`src/rtl/data_mem_arbiter.sv`:
```
// data_mem_arbiter: round-robin arbiter with bounded lock sharing one single-port data memory
// between two requesters, with registered read return and out-of-range error.
module data_mem_arbiter #(
    parameter int ADDR_W   = 16,
    parameter int DATA_W   = 16,
    parameter int DEPTH    = 128,
    parameter int LOCK_MAX = 4
) (
    input  logic              clk,
    input  logic              rst_n,
    input  logic              m0_req_i,
    input  logic              m0_we_i,
    input  logic              m0_lock_i,
    input  logic [ADDR_W-1:0] m0_addr_i,
    input  logic [DATA_W-1:0] m0_wdata_i,
    output logic              m0_gnt_o,
    output logic              m0_rvalid_o,
    output logic [DATA_W-1:0] m0_rdata_o,
    output logic              m0_err_o,
    input  logic              m1_req_i,
    input  logic              m1_we_i,
    input  logic              m1_lock_i,
    input  logic [ADDR_W-1:0] m1_addr_i,
    input  logic [DATA_W-1:0] m1_wdata_i,
    output logic              m1_gnt_o,
    output logic              m1_rvalid_o,
    output logic [DATA_W-1:0] m1_rdata_o,
    output logic              m1_err_o,
    output logic [ADDR_W-1:0] mem_addr_o,
    output logic [DATA_W-1:0] mem_wdata_o,
    output logic              mem_write_o,
    output logic              mem_read_o,
    input  logic [DATA_W-1:0] mem_rdata_i
);
    typedef enum logic [1:0] {ARB, LOCK0, LOCK1} state_t;
    localparam int CW = $clog2(LOCK_MAX + 1);
    localparam logic [ADDR_W:0] DEPTH_V = (ADDR_W + 1)'(DEPTH);

    state_t            state_q, state_d;
    logic              rr_q, rr_d;
    logic [CW-1:0]     cnt_q, cnt_d;
    logic              g0, g1, any, we, lk, oor, owner;
    logic [ADDR_W-1:0] addr;
    logic [DATA_W-1:0] wdata;
    logic              rvalid0_q, rvalid1_q, err0_q, err1_q;
    logic [DATA_W-1:0] rdata0_q, rdata1_q;

    always_ff @(posedge clk or negedge rst_n) begin
        if (!rst_n) begin
            state_q <= ARB;
            rr_q    <= 1'b0;
            cnt_q   <= '0;
        end else begin
            state_q <= state_d;
            rr_q    <= rr_d;
            cnt_q   <= cnt_d;
        end
    end

    // rr_q names the port that wins the next tie in ARB
    always_comb begin
        state_d = state_q;
        rr_d    = rr_q;
        cnt_d   = cnt_q;
        owner   = (state_q == LOCK1);
        if (state_q == ARB) begin
            if (any) begin
                rr_d = ~g1;
                if (lk && LOCK_MAX > 1) begin
                    state_d = g1 ? LOCK1 : LOCK0;
                    cnt_d   = CW'(1);
                end
            end
        end else if (!any || !lk || cnt_q == CW'(LOCK_MAX - 1)) begin
            state_d = ARB;
            rr_d    = ~owner;
            cnt_d   = '0;
        end else begin
            cnt_d = cnt_q + CW'(1);
        end
    end

    always_comb begin
        g0 = 1'b0;
        g1 = 1'b0;
        if (rst_n) begin
            case (state_q)
                LOCK0:   g0 = m0_req_i;
                LOCK1:   g1 = m1_req_i;
                default: begin
                    g0 = m0_req_i & (~m1_req_i | ~rr_q);
                    g1 = m1_req_i & (~m0_req_i | rr_q);
                end
            endcase
        end
    end

    assign any         = g0 | g1;
    assign addr        = g1 ? m1_addr_i : m0_addr_i;
    assign wdata       = g1 ? m1_wdata_i : m0_wdata_i;
    assign we          = g1 ? m1_we_i : m0_we_i;
    assign lk          = g1 ? m1_lock_i : m0_lock_i;
    assign oor         = {1'b0, addr} >= DEPTH_V;
    assign m0_gnt_o    = g0;
    assign m1_gnt_o    = g1;
    assign mem_addr_o  = any ? addr : '0;
    assign mem_wdata_o = any ? wdata : '0;
    assign mem_write_o = any & we & ~oor;
    assign mem_read_o  = any & ~we & ~oor;

    // out-of-range reads still complete with rvalid, but return zero
    always_ff @(posedge clk or negedge rst_n) begin
        if (!rst_n) begin
            rvalid0_q <= 1'b0;
            rvalid1_q <= 1'b0;
            err0_q    <= 1'b0;
            err1_q    <= 1'b0;
            rdata0_q  <= '0;
            rdata1_q  <= '0;
        end else begin
            rvalid0_q <= g0 & ~we;
            rvalid1_q <= g1 & ~we;
            err0_q    <= g0 & oor;
            err1_q    <= g1 & oor;
            rdata0_q  <= (g0 & ~we & ~oor) ? mem_rdata_i : '0;
            rdata1_q  <= (g1 & ~we & ~oor) ? mem_rdata_i : '0;
        end
    end

    assign m0_rvalid_o = rvalid0_q;
    assign m1_rvalid_o = rvalid1_q;
    assign m0_err_o    = err0_q;
    assign m1_err_o    = err1_q;
    assign m0_rdata_o  = rdata0_q;
    assign m1_rdata_o  = rdata1_q;
endmodule

```
`config.mk`:
```
export PLATFORM = asap7
export DESIGN_NAME = data_mem_arbiter
export DESIGN_NICKNAME = d
export VERILOG_FILES = /design/src/rtl/data_mem_arbiter.sv
export SDC_FILE = /design/constraint.sdc
export NUM_CORES = 1
export LEC_CHECK = 0
export ABC_AREA = 0
export BUFFER_PORTS_ARGS = -buffer_cell BUFx4_ASAP7_75t_R
export CAP_MARGIN = 20
export CORE_UTILIZATION = 49
export CORNER = WC
export DETAILED_ROUTE_END_ITERATION = 12
export GPL_TIMING_DRIVEN = 0
export PLACE_DENSITY = 0.95
export SYNTH_ARGS = -nofsm -noshare
export SYNTH_HDL_FRONTEND = slang
export SYNTH_SLANG_ARGS = --single-unit
```
`constraint.sdc`:
```
# times in ps, capacitances in fF
create_clock -name clk -period 730 [get_ports clk]
set_clock_uncertainty 20 [all_clocks]
set_input_delay 146 -clock clk [delete_from_list [all_inputs] [get_ports clk]]
set_output_delay 146 -clock clk [all_outputs]
set_load 3 [all_outputs]
```
==> out/metrics.csv, run 1 <==
metric;value;unit
CP max stage cell;DFFASRHQNx1;
HP Class;in2async;
FILL cells;337;
CP Class;reg2out;
cells after synthesis;234;
mean post-synth cell area;0.146;sq um
Startpoint Class;flop;
DRC Markers;0;
Placed Cells;493;
Reg clk slew, reported paths;56;ps
WP buf/inv;4;
cell family with most CP delay;buffers and inverters;
CTS Sinks;42;
clk buf depth;2;
combinational fraction of design power;0.424;
routability cong.;0.586;
Tcrit/Tclk final;0.935;
Detailed Route WL;906;um
number of hold buffers added after cts;0;
Sequential Power Share;0.326;
Unique masters post-synth;33;
CTS Root Cell;BUFx2;
Final Hold Viols;0;
Seq/Total Area, Yosys;0.467;
Crit path top cell by count;BUFx6f;
initial DRC count;95;
Slew Viols, Final;0;
Psw;38.0;uW
element type at the critical path end;output pin;
final instance count without filler cells;504;
DRT Pass-1 Iters;2;
Internal;67.5;uW
status;completed;
required time worst endpoint;564;ps
Sw Ratio;0.358;
Cell Pwr Density;1940;mW/mm^2
pre-CTS WS;-7.84;ps
Slew @ Worst Pin;131;ps
Leak;785;nW
max-cap violations;0;
min setup slack post-route;47.2;ps
WL/cell;1.80;um
hpwl dp;768;um
max_slew headroom;0.590;
port bufs;158;
fraction of layout cells with a size suffix above 1;0.541;
most frequent cells in the layout;BUFx4 (157), INVx1 (46), DFFASRHQNx1 (42), TIEHIx1 (42), AO22x1 (31);
first-pass GRT wire length;1.45;mm
Max VDD drop;0.000695;V
Die W;10.3;um
Via density;5.91;
nets;531;
Syn Std Cell Area;34.1;sq um
total CTS buffers;5;
yosys warns;1;
final hold slack;51.2;ps
clock power share;0.250;
CTS tree;built;
Die ar.;107;sq um
row cnt;30;
Initial Utilization;0.509;
I/O Pins;160;
RSZ-0062 raised after global routing;no;
max incr delay on CP;103;ps
routed vias;2981;
critical-path maximum fanout;10;
most common cell after layout, fill and taps aside;BUFx4;
arrival time worst endpoint;517;ps
gr ovfl total;0;
post-layout util;0.817;
largest net degree at the start of global routing;47;
Clock Latency Late Sink;78;ps
GRT Total Usage;0.105;
# diodes;0;
# setup viols final;0;
Tmin final;683;ps
post-route ant nets;0;
Seq cells post-synth;42;
H-tree depth;2;
Syn-to-layout area delta;60.5;%
Die H;10.3;um
Fmax;1.46;GHz
core area;66.9;sq um
vias in the first global route;2916;
crit path cell chain;BUFx6f, OR2x2, OA21x2, OA211x2, BUFx6f, BUFx2, AO22x1, BUFx4;
## cell usage after synthesis (all sizes together)
cell type | n | area [sq um]
AO22 | 32 | 4.21
AND3 | 5 | 0.554
OA31 | 1 | 0.219
OA21 | 7 | 0.714
AND2 | 37 | 3.82
NAND3 | 1 | 0.160
OA211 | 4 | 0.467
AO21 | 7 | 0.627
AO32 | 1 | 0.117
AOI21 | 5 | 0.583
AND4 | 1 | 0.102
OR2 | 2 | 0.175
NAND2 | 3 | 0.262
DFFASRHQN | 42 | 15.9
BUF | 15 | 1.53
AO221 | 1 | 0.146
NOR2 | 8 | 0.700
AOI22 | 1 | 0.146
INV | 47 | 2.07
TIEHI | 1 | 0.0437
AOI221 | 1 | 0.204
OR3 | 3 | 0.262
OAI21 | 3 | 0.350
XOR2 | 1 | 0.160
OR4 | 5 | 0.510
## path summary, 6_finish.rpt
path / startpoint / to / slack, ps / cells after the start
worst max-delay path: state_q[1]$_DFFE_PN0P_ / mem_addr_o[2] / 47 / 8
worst min-delay path: rst_n / m0_rdata_o[9]$_DFF_PN0_ / 51 / 1
worst max register to register: state_q[0]$_DFFE_PN0P_ / m0_rdata_o[8]$_DFF_PN0_ / 216 / 8
worst min register to register: cnt_q[0]$_DFFE_PN0P_ / cnt_q[0]$_DFFE_PN0P_ / 85 / 1
max in group asynchronous: rst_n / m1_err_o$_DFF_PN0_ / 589 / 1
min in group clk: mem_rdata_i[11] / m0_rdata_o[11]$_DFF_PN0_ / 74 / 2
## state kept, by name, indices dropped and copies added, names as in the netlist
name,flops
state_q,2
m0_err_o,1
cnt_q,3
rr_q,1
m0_rdata_o,16
m1_err_o,1
m0_rvalid_o,1
m1_rdata_o,16
m1_rvalid_o,1
## area by class of cell
class,count,area (sq um),share of cell area
tie,42,1.84,0.0336
inverter,47,2.07,0.0379
sequential,42,15.9,0.291
clock inverter,2,0.146,0.00267
timing repair buffer,161,16.4,0.300
multi-input combinational,129,14.5,0.265
clock buffer,6,0.539,0.00987
tap,60,1.75,0.0320
buffer,15,1.53,0.0280
## routing by layer
layer,part of all wire,routed length [um],GRT usage,up-vias
M4,0.11,100,0.0423,129
M5,0.12,106,0.0631,0
M1,-,-,-,1142
M7,0,0,0,-
M3,0.47,430,0.212,276
M6,0,0,0,0
M2,0.30,269,0.202,1434
## kinds of logic (layout without fill, tap and decap cells)
kind of cell	after synthesis	in the layout	synth area share
other	1	42	0.00128
buffers and inverters	62	231	0.106
and+or+nand+nor	65	65	0.192
DFF	42	42	0.467
xor gates and xnor gates	1	1	0.00471
AOI/OAI and AO/OA	63	63	0.229
## power by group through the flow
stage          Sequential (mW)  Clock [mW]  Combinational (mW)
3_3_place_gp            0.0356           0              0.0440
6_report                0.0346      0.0266              0.0450
2_1_floorplan           0.0355           0              0.0232
3_5_place_dp            0.0357           0              0.0444
4_1_cts                 0.0346      0.0269              0.0445
5_1_grt                 0.0347      0.0285              0.0469
## stage by stage
stage	instance area, sq um	total power, mW	TNS (ps)
2_1_floorplan	35.9	0.0587	0
3_3_place_gp	53.7	0.0795	-105
3_5_place_dp	53.7	0.0801	-135
4_1_cts	54.4	0.106	0
5_1_grt	54.7	0.110	0
6_report	54.7	0.106	0
## repair_timing
item / in CTS / in global routing
pin swaps: 0 / 1
endpoints found under the setup margin: 29 / 29
setup buffers: 0 / 3
resized for setup: 1 / 1
No activity file was read; power rests on OpenSTA's default activity.
==> inputs of run 2 (changes only) <==
Settings changed: REMOVE_ABC_BUFFERS set to 1, SKIP_CTS_REPAIR_TIMING set to 1.
==> run 2 against run 1 <==
Global-route usage up 0.097 points. Setup slack lost 34 ps. Register-to-register slack got worse by 29 ps. Sequential power up 1%. Total power increased by 0.76%. Routed wire length increased by 6.6%. Non-clock buffer count decreased by 14. Critical path type is now in2out. Critical endpoint is now mem_write_o. Largest power group unchanged. Highest routed layer unchanged.
==> out/metrics.csv, run 2 (same netlist as run 1, synthesis figures left out) <==
metric;value;unit;change
status;completed;;unchanged
largest net degree at the start of global routing;47;;unchanged
FF-to-FF setup slack;187;ps;was 216 ps
port bufs;159;;was 158
final hold slack;49.1;ps;was 51.2 ps
initial DRC count;77;;was 95
Critical path origin;rst_n;;was state_q[1]$_DFFE_PN0P_
element type at the critical path end;output pin;;unchanged
CTS tree;built;;unchanged
Syn-to-layout area delta;57.1;%;was 60.5%
row cnt;30;;unchanged
Reg clk slew, reported paths;64;ps;was 56 ps
Slew Viols, Final;0;;unchanged
vias in the first global route;2969;;was 2916
Critical R2R Launch;rr_q$_DFFE_PN0P_;;was state_q[0]$_DFFE_PN0P_
worst reg2reg endpoint;m0_rdata_o[4]$_DFF_PN0_;;was m0_rdata_o[8]$_DFF_PN0_
most common cell after layout, fill and taps aside;BUFx4;;unchanged
arrival time worst endpoint;551;ps;was 517 ps
most frequent cells in the layout;BUFx4 (158), INVx1 (46), DFFASRHQNx1 (42), TIEHIx1 (42), AO22x1 (31);;was BUFx4 (157), INVx1 (46), DFFASRHQNx1 (42), TIEHIx1 (42), AO22x1 (31)
clk buf depth;2;;unchanged
Sequential Area;15.9;sq um;unchanged
I/O Pins;160;;unchanged
pre-CTS WS;-65.5;ps;was -7.84 ps
setup TNS;0;ps;unchanged
core area;66.9;sq um;unchanged
Clock Latency Late Sink;82;ps;was 78 ps
# diodes;0;;unchanged
H-tree depth;2;;unchanged
routability cong.;0.581;;was 0.586
Startpoint Class;input port;;was flop
Tmin final;717;ps;was 683 ps
Fmax;1.40;GHz;was 1.46 GHz
final instance count without filler cells;491;;was 504
routed vias;3027;;was 2981
crit path capture;mem_write_o;;was mem_addr_o[2]
CTS Root Cell;BUFx2;;unchanged
total CTS buffers;5;;unchanged
Cell Pwr Density;2000;mW/mm^2;was 1940 mW/mm^2
max_slew headroom;0.516;;was 0.590
worst reg2reg path depth;5;;was 8
area of the multi-input gates;14.5;sq um;unchanged
Via density;6.16;;was 5.91
nets;518;;was 531
min setup slack post-route;13.4;ps;was 47.2 ps
Placed Cells;479;;was 493
Initial Utilization;0.509;;unchanged
GRT Total Usage;0.106;;was 0.105
Slew @ Worst Pin;155;ps;was 131 ps
Max VDD drop;0.000745;V;was 0.000695 V
Die H;10.3;um;unchanged
Die W;10.3;um;unchanged
post-route ant nets;0;;unchanged
gr ovfl total;0;;unchanged
DRT Pass-1 Iters;2;;unchanged
Final Hold Viols;0;;unchanged
DRC Markers;0;;unchanged
post-layout util;0.800;;was 0.817
Post-DP Area;52.3;sq um;was 53.7 sq um
WL/cell;1.97;um;was 1.80 um
Tcrit/Tclk final;0.982;;was 0.935
CP Class;in2out;;was reg2out
HP Class;in2async;;unchanged
Die ar.;107;sq um;unchanged
fraction of layout cells with a size suffix above 1;0.527;;was 0.541
CTS Sinks;42;;unchanged
Leak;752;nW;was 785 nW
required time worst endpoint;564;ps;about the same
Detailed Route WL;966;um;was 906 um
hpwl dp;769;um;was 768 um
total power;107;uW;was 106 uW
max-cap violations;0;;unchanged
Finished Cell Area;53.5;sq um;was 54.7 sq um
critical-path maximum fanout;46;;was 10
first-pass GRT wire length;1.46;mm;was 1.45 mm
FILL cells;250;;was 337
# setup viols final;0;;unchanged
-- run 2: changes by cell type in the layout (fill, tap and decap cells not counted), sizes merged --
cell | before | now
BUF | 182 | 169
-- run 2: worst min path at each step --
stage / from / end / slack, ps / depth (start not counted)
6_report: rst_n / rr_q$_DFFE_PN0P_ / 49 / 1
3_5_place_dp: cnt_q[0]$_DFFE_PN0P_ / cnt_q[0]$_DFFE_PN0P_ / 83 / 1
5_1_grt: rst_n / rr_q$_DFFE_PN0P_ / 46 / 1
4_1_cts: rst_n / rr_q$_DFFE_PN0P_ / 63 / 1
2_1_floorplan: cnt_q[0]$_DFFE_PN0P_ / cnt_q[0]$_DFFE_PN0P_ / 78 / 1
3_3_place_gp: cnt_q[0]$_DFFE_PN0P_ / cnt_q[0]$_DFFE_PN0P_ / 81 / 1
-- run 2: critical path, cell delays in order --
cell and delay (ps):
BUFx4f 71, AND3x1 70, AOI22x1 55, INVx4 47
NOR2x1 35, OR2x2 47, AND3x1 28, BUFx4 44
-- run 2: final cells by class --
| cell class | instances | area share |
|---|---|---|
| repair buffers | 162 | 0.310 |
| repair inverters | 1 | 0.00109 |
| inverters | 47 | 0.0392 |
| clock inverters | 1 | 0.00191 |
| flip-flops and latches | 42 | 0.298 |
| multi-input cells | 129 | 0.271 |
| well taps | 60 | 0.0327 |
| clock buffers | 7 | 0.0120 |
| tie cells | 42 | 0.0343 |
-- run 2: report_power, final --
group | switching (mW) | internal [mW] | leakage [nW] | total [mW]
registers | 0.00244 | 0.0326 | 77.6 | 0.0351
clock network | 0.0172 | 0.0118 | 11.7 | 0.0290
logic | 0.0190 | 0.0232 | 663 | 0.0429
-- run 2: per-layer routing --
layer  GRT usage  vias to the layer above  wire length (um)
M1             -                     1116                 -
M2         0.205                     1494               273
M3         0.207                      291               461
M4        0.0412                      126               121
M5        0.0720                        0               110
M6             0                        0                 0
M7             0                        -                 0
==> inputs of run 3 (changes only) <==
Settings changed: MAX_ROUTING_LAYER set to M5.
==> run 3 against run 2 <==
Routed wire length increased by 0.41%. Register-to-register slack got worse by 2 ps. Sequential share of layout area unchanged. Combinational power about the same. Flip-flop and latch count unchanged. Highest routed layer unchanged. Maximum frequency about the same. Clock-buffer cell count unchanged. Setup slack improved by 0.42 ps. Critical path depth unchanged.
==> out/metrics.csv, run 3 (same netlist as run 1, synthesis figures left out) <==
metric;value;unit;change
CP max stage cell;AND3x1;;was BUFx4f
post-route ant nets;0;;unchanged
critical-path maximum fanout;46;;unchanged
Internal;67.6;uW;about the same
Die W;10.3;um;unchanged
DRT Pass-1 Iters;3;;was 2
Syn-to-layout area delta;57.1;%;unchanged
Placed Cells;479;;unchanged
Max VDD drop;0.000745;V;about the same
Critical R2R Launch;rr_q$_DFFE_PN0P_;;unchanged
CTS tree;built;;unchanged
routability cong.;0.655;;was 0.581
Tcrit/Tclk final;0.981;;was 0.982
setup TNS;0;ps;unchanged
Detailed Route WL;970;um;was 966 um
clk buf depth;2;;unchanged
Final Hold Viols;0;;unchanged
Slew @ Worst Pin;161;ps;was 155 ps
most common cell after layout, fill and taps aside;BUFx4;;unchanged
max-cap violations;0;;unchanged
crit path cell chain;BUFx4f, AND3x1, AOI22x1, INVx4, NOR2x1, OR2x2, AND3x1, BUFx4;;unchanged
I/O Pins;160;;unchanged
Reg clk slew, reported paths;64;ps;about the same
max_slew headroom;0.496;;was 0.516
routed vias;3049;;was 3027
Tmin final;716;ps;was 717 ps
status;completed;;unchanged
row cnt;30;;unchanged
# setup viols final;0;;unchanged
Die ar.;107;sq um;unchanged
gr ovfl total;0;;unchanged
final instance count without filler cells;491;;unchanged
Clock Latency Late Sink;81;ps;was 82 ps
Initial Utilization;0.509;;unchanged
Leak;752;nW;unchanged
element type at the critical path end;output pin;;unchanged
WL/cell;1.98;um;was 1.97 um
post-layout util;0.800;;unchanged
largest net degree at the start of global routing;47;;unchanged
most frequent cells in the layout;BUFx4 (158), INVx1 (46), DFFASRHQNx1 (42), TIEHIx1 (42), AO22x1 (31);;unchanged
total power;107;uW;about the same
CTS Sinks;42;;unchanged
port bufs;159;;unchanged
arrival time worst endpoint;550;ps;was 551 ps
fraction of layout cells with a size suffix above 1;0.527;;unchanged
Slew Viols, Final;0;;unchanged
# diodes;0;;unchanged
Cell Pwr Density;2000;mW/mm^2;about the same
HP Class;in2async;;unchanged
hpwl dp;769;um;unchanged
cell family with most CP delay;simple AND/OR/NAND/NOR gates;;unchanged
Startpoint Class;input port;;unchanged
WP buf/inv;3;;unchanged
CTS Root Cell;BUFx2;;unchanged
Post-DP Area;52.3;sq um;unchanged
required time worst endpoint;564;ps;about the same
vias in the first global route;2956;;was 2969
DRC Markers;0;;unchanged
H-tree depth;2;;unchanged
clock power share;0.270;;was 0.271
CP Class;in2out;;unchanged
first-pass GRT wire length;1.46;mm;about the same
Die H;10.3;um;unchanged
Fmax;1.40;GHz;about the same
GRT Total Usage;0.139;;was 0.106
combinational fraction of design power;0.401;;about the same
total CTS buffers;5;;unchanged
initial DRC count;64;;was 77
Psw;38.6;uW;was 38.7 uW
Sequential Power Share;0.329;;was 0.328
Via density;6.21;;was 6.16
Sw Ratio;0.361;;about the same
Critical path origin;rst_n;;unchanged
Finished Cell Area;53.5;sq um;unchanged
max incr delay on CP;71;ps;about the same
nets;518;;unchanged
Crit path top cell by count;AND3x1;;unchanged
core area;66.9;sq um;unchanged
[run 3: cell counts in the layout (fill, tap and decap cells not counted)]
Identical to the previous run, type by type.
[run 3: worst reg2reg max path: cells and delay by family (launching register included)]
kind            cells  stage delay (ps)
simple gates        2              111
compound gates      3              267
flops               1              140
[run 3: layer usage]
layer | up-vias | routed length (um) | global-route usage
M6 | 0 | 0 | -
M2 | 1513 | 283 | 0.208
M3 | 296 | 462 | 0.206
M1 | 1116 | - | -
M7 | - | 0 | -
M5 | 0 | 113 | 0.0740
M4 | 124 | 110 | 0.0374
[run 3: power groups by stage]
stage | Combinational [mW] | Clock, mW | Sequential, mW
3_3_place_gp | 0.0412 | 0 | 0.0363
5_1_grt | 0.0446 | 0.0306 | 0.0353
6_report | 0.0429 | 0.0289 | 0.0351
3_5_place_dp | 0.0416 | 0 | 0.0363
4_1_cts | 0.0418 | 0.0287 | 0.0353
2_1_floorplan | 0.0202 | 0 | 0.0361
[run 3: metrics by stage]
stage | hold slack, ps | worst slack [ps]
floorplan | 78.1 | 107
global placement | 81.1 | -67.6
detailed placement | 82.8 | -65.6
CTS | 63.0 | -67.3
global route | 45.7 | -0.896
finish | 47.3 | 13.8
[run 3: final timing paths]
path | endpoint | slack (ps) | cells after the start
setup / recovery | mem_write_o | 14 | 8
hold / removal | rr_q$_DFFE_PN0P_ | 47 | 1
setup reg to reg | m0_rdata_o[13]$_DFF_PN0_ | 186 | 5
hold reg to reg | cnt_q[0]$_DFFE_PN0P_ | 80 | 1
max in group asynchronous | m0_rdata_o[3]$_DFF_PN0_ | 585 | 1
min in group clk | m0_rdata_o[8]$_DFF_PN0_ | 73 | 2
[run 3: area by class of cell]
cell class                 instances  area (sq um)
sequential                        42          15.9
clock buffer                       7         0.642
inverter                          47          2.10
clock inverter                     1         0.102
fill                             250          13.4
multi-input combinational        129          14.5
timing repair inverter             1        0.0583
timing repair buffer             162          16.6
tie                               42          1.84
tap                               60          1.75
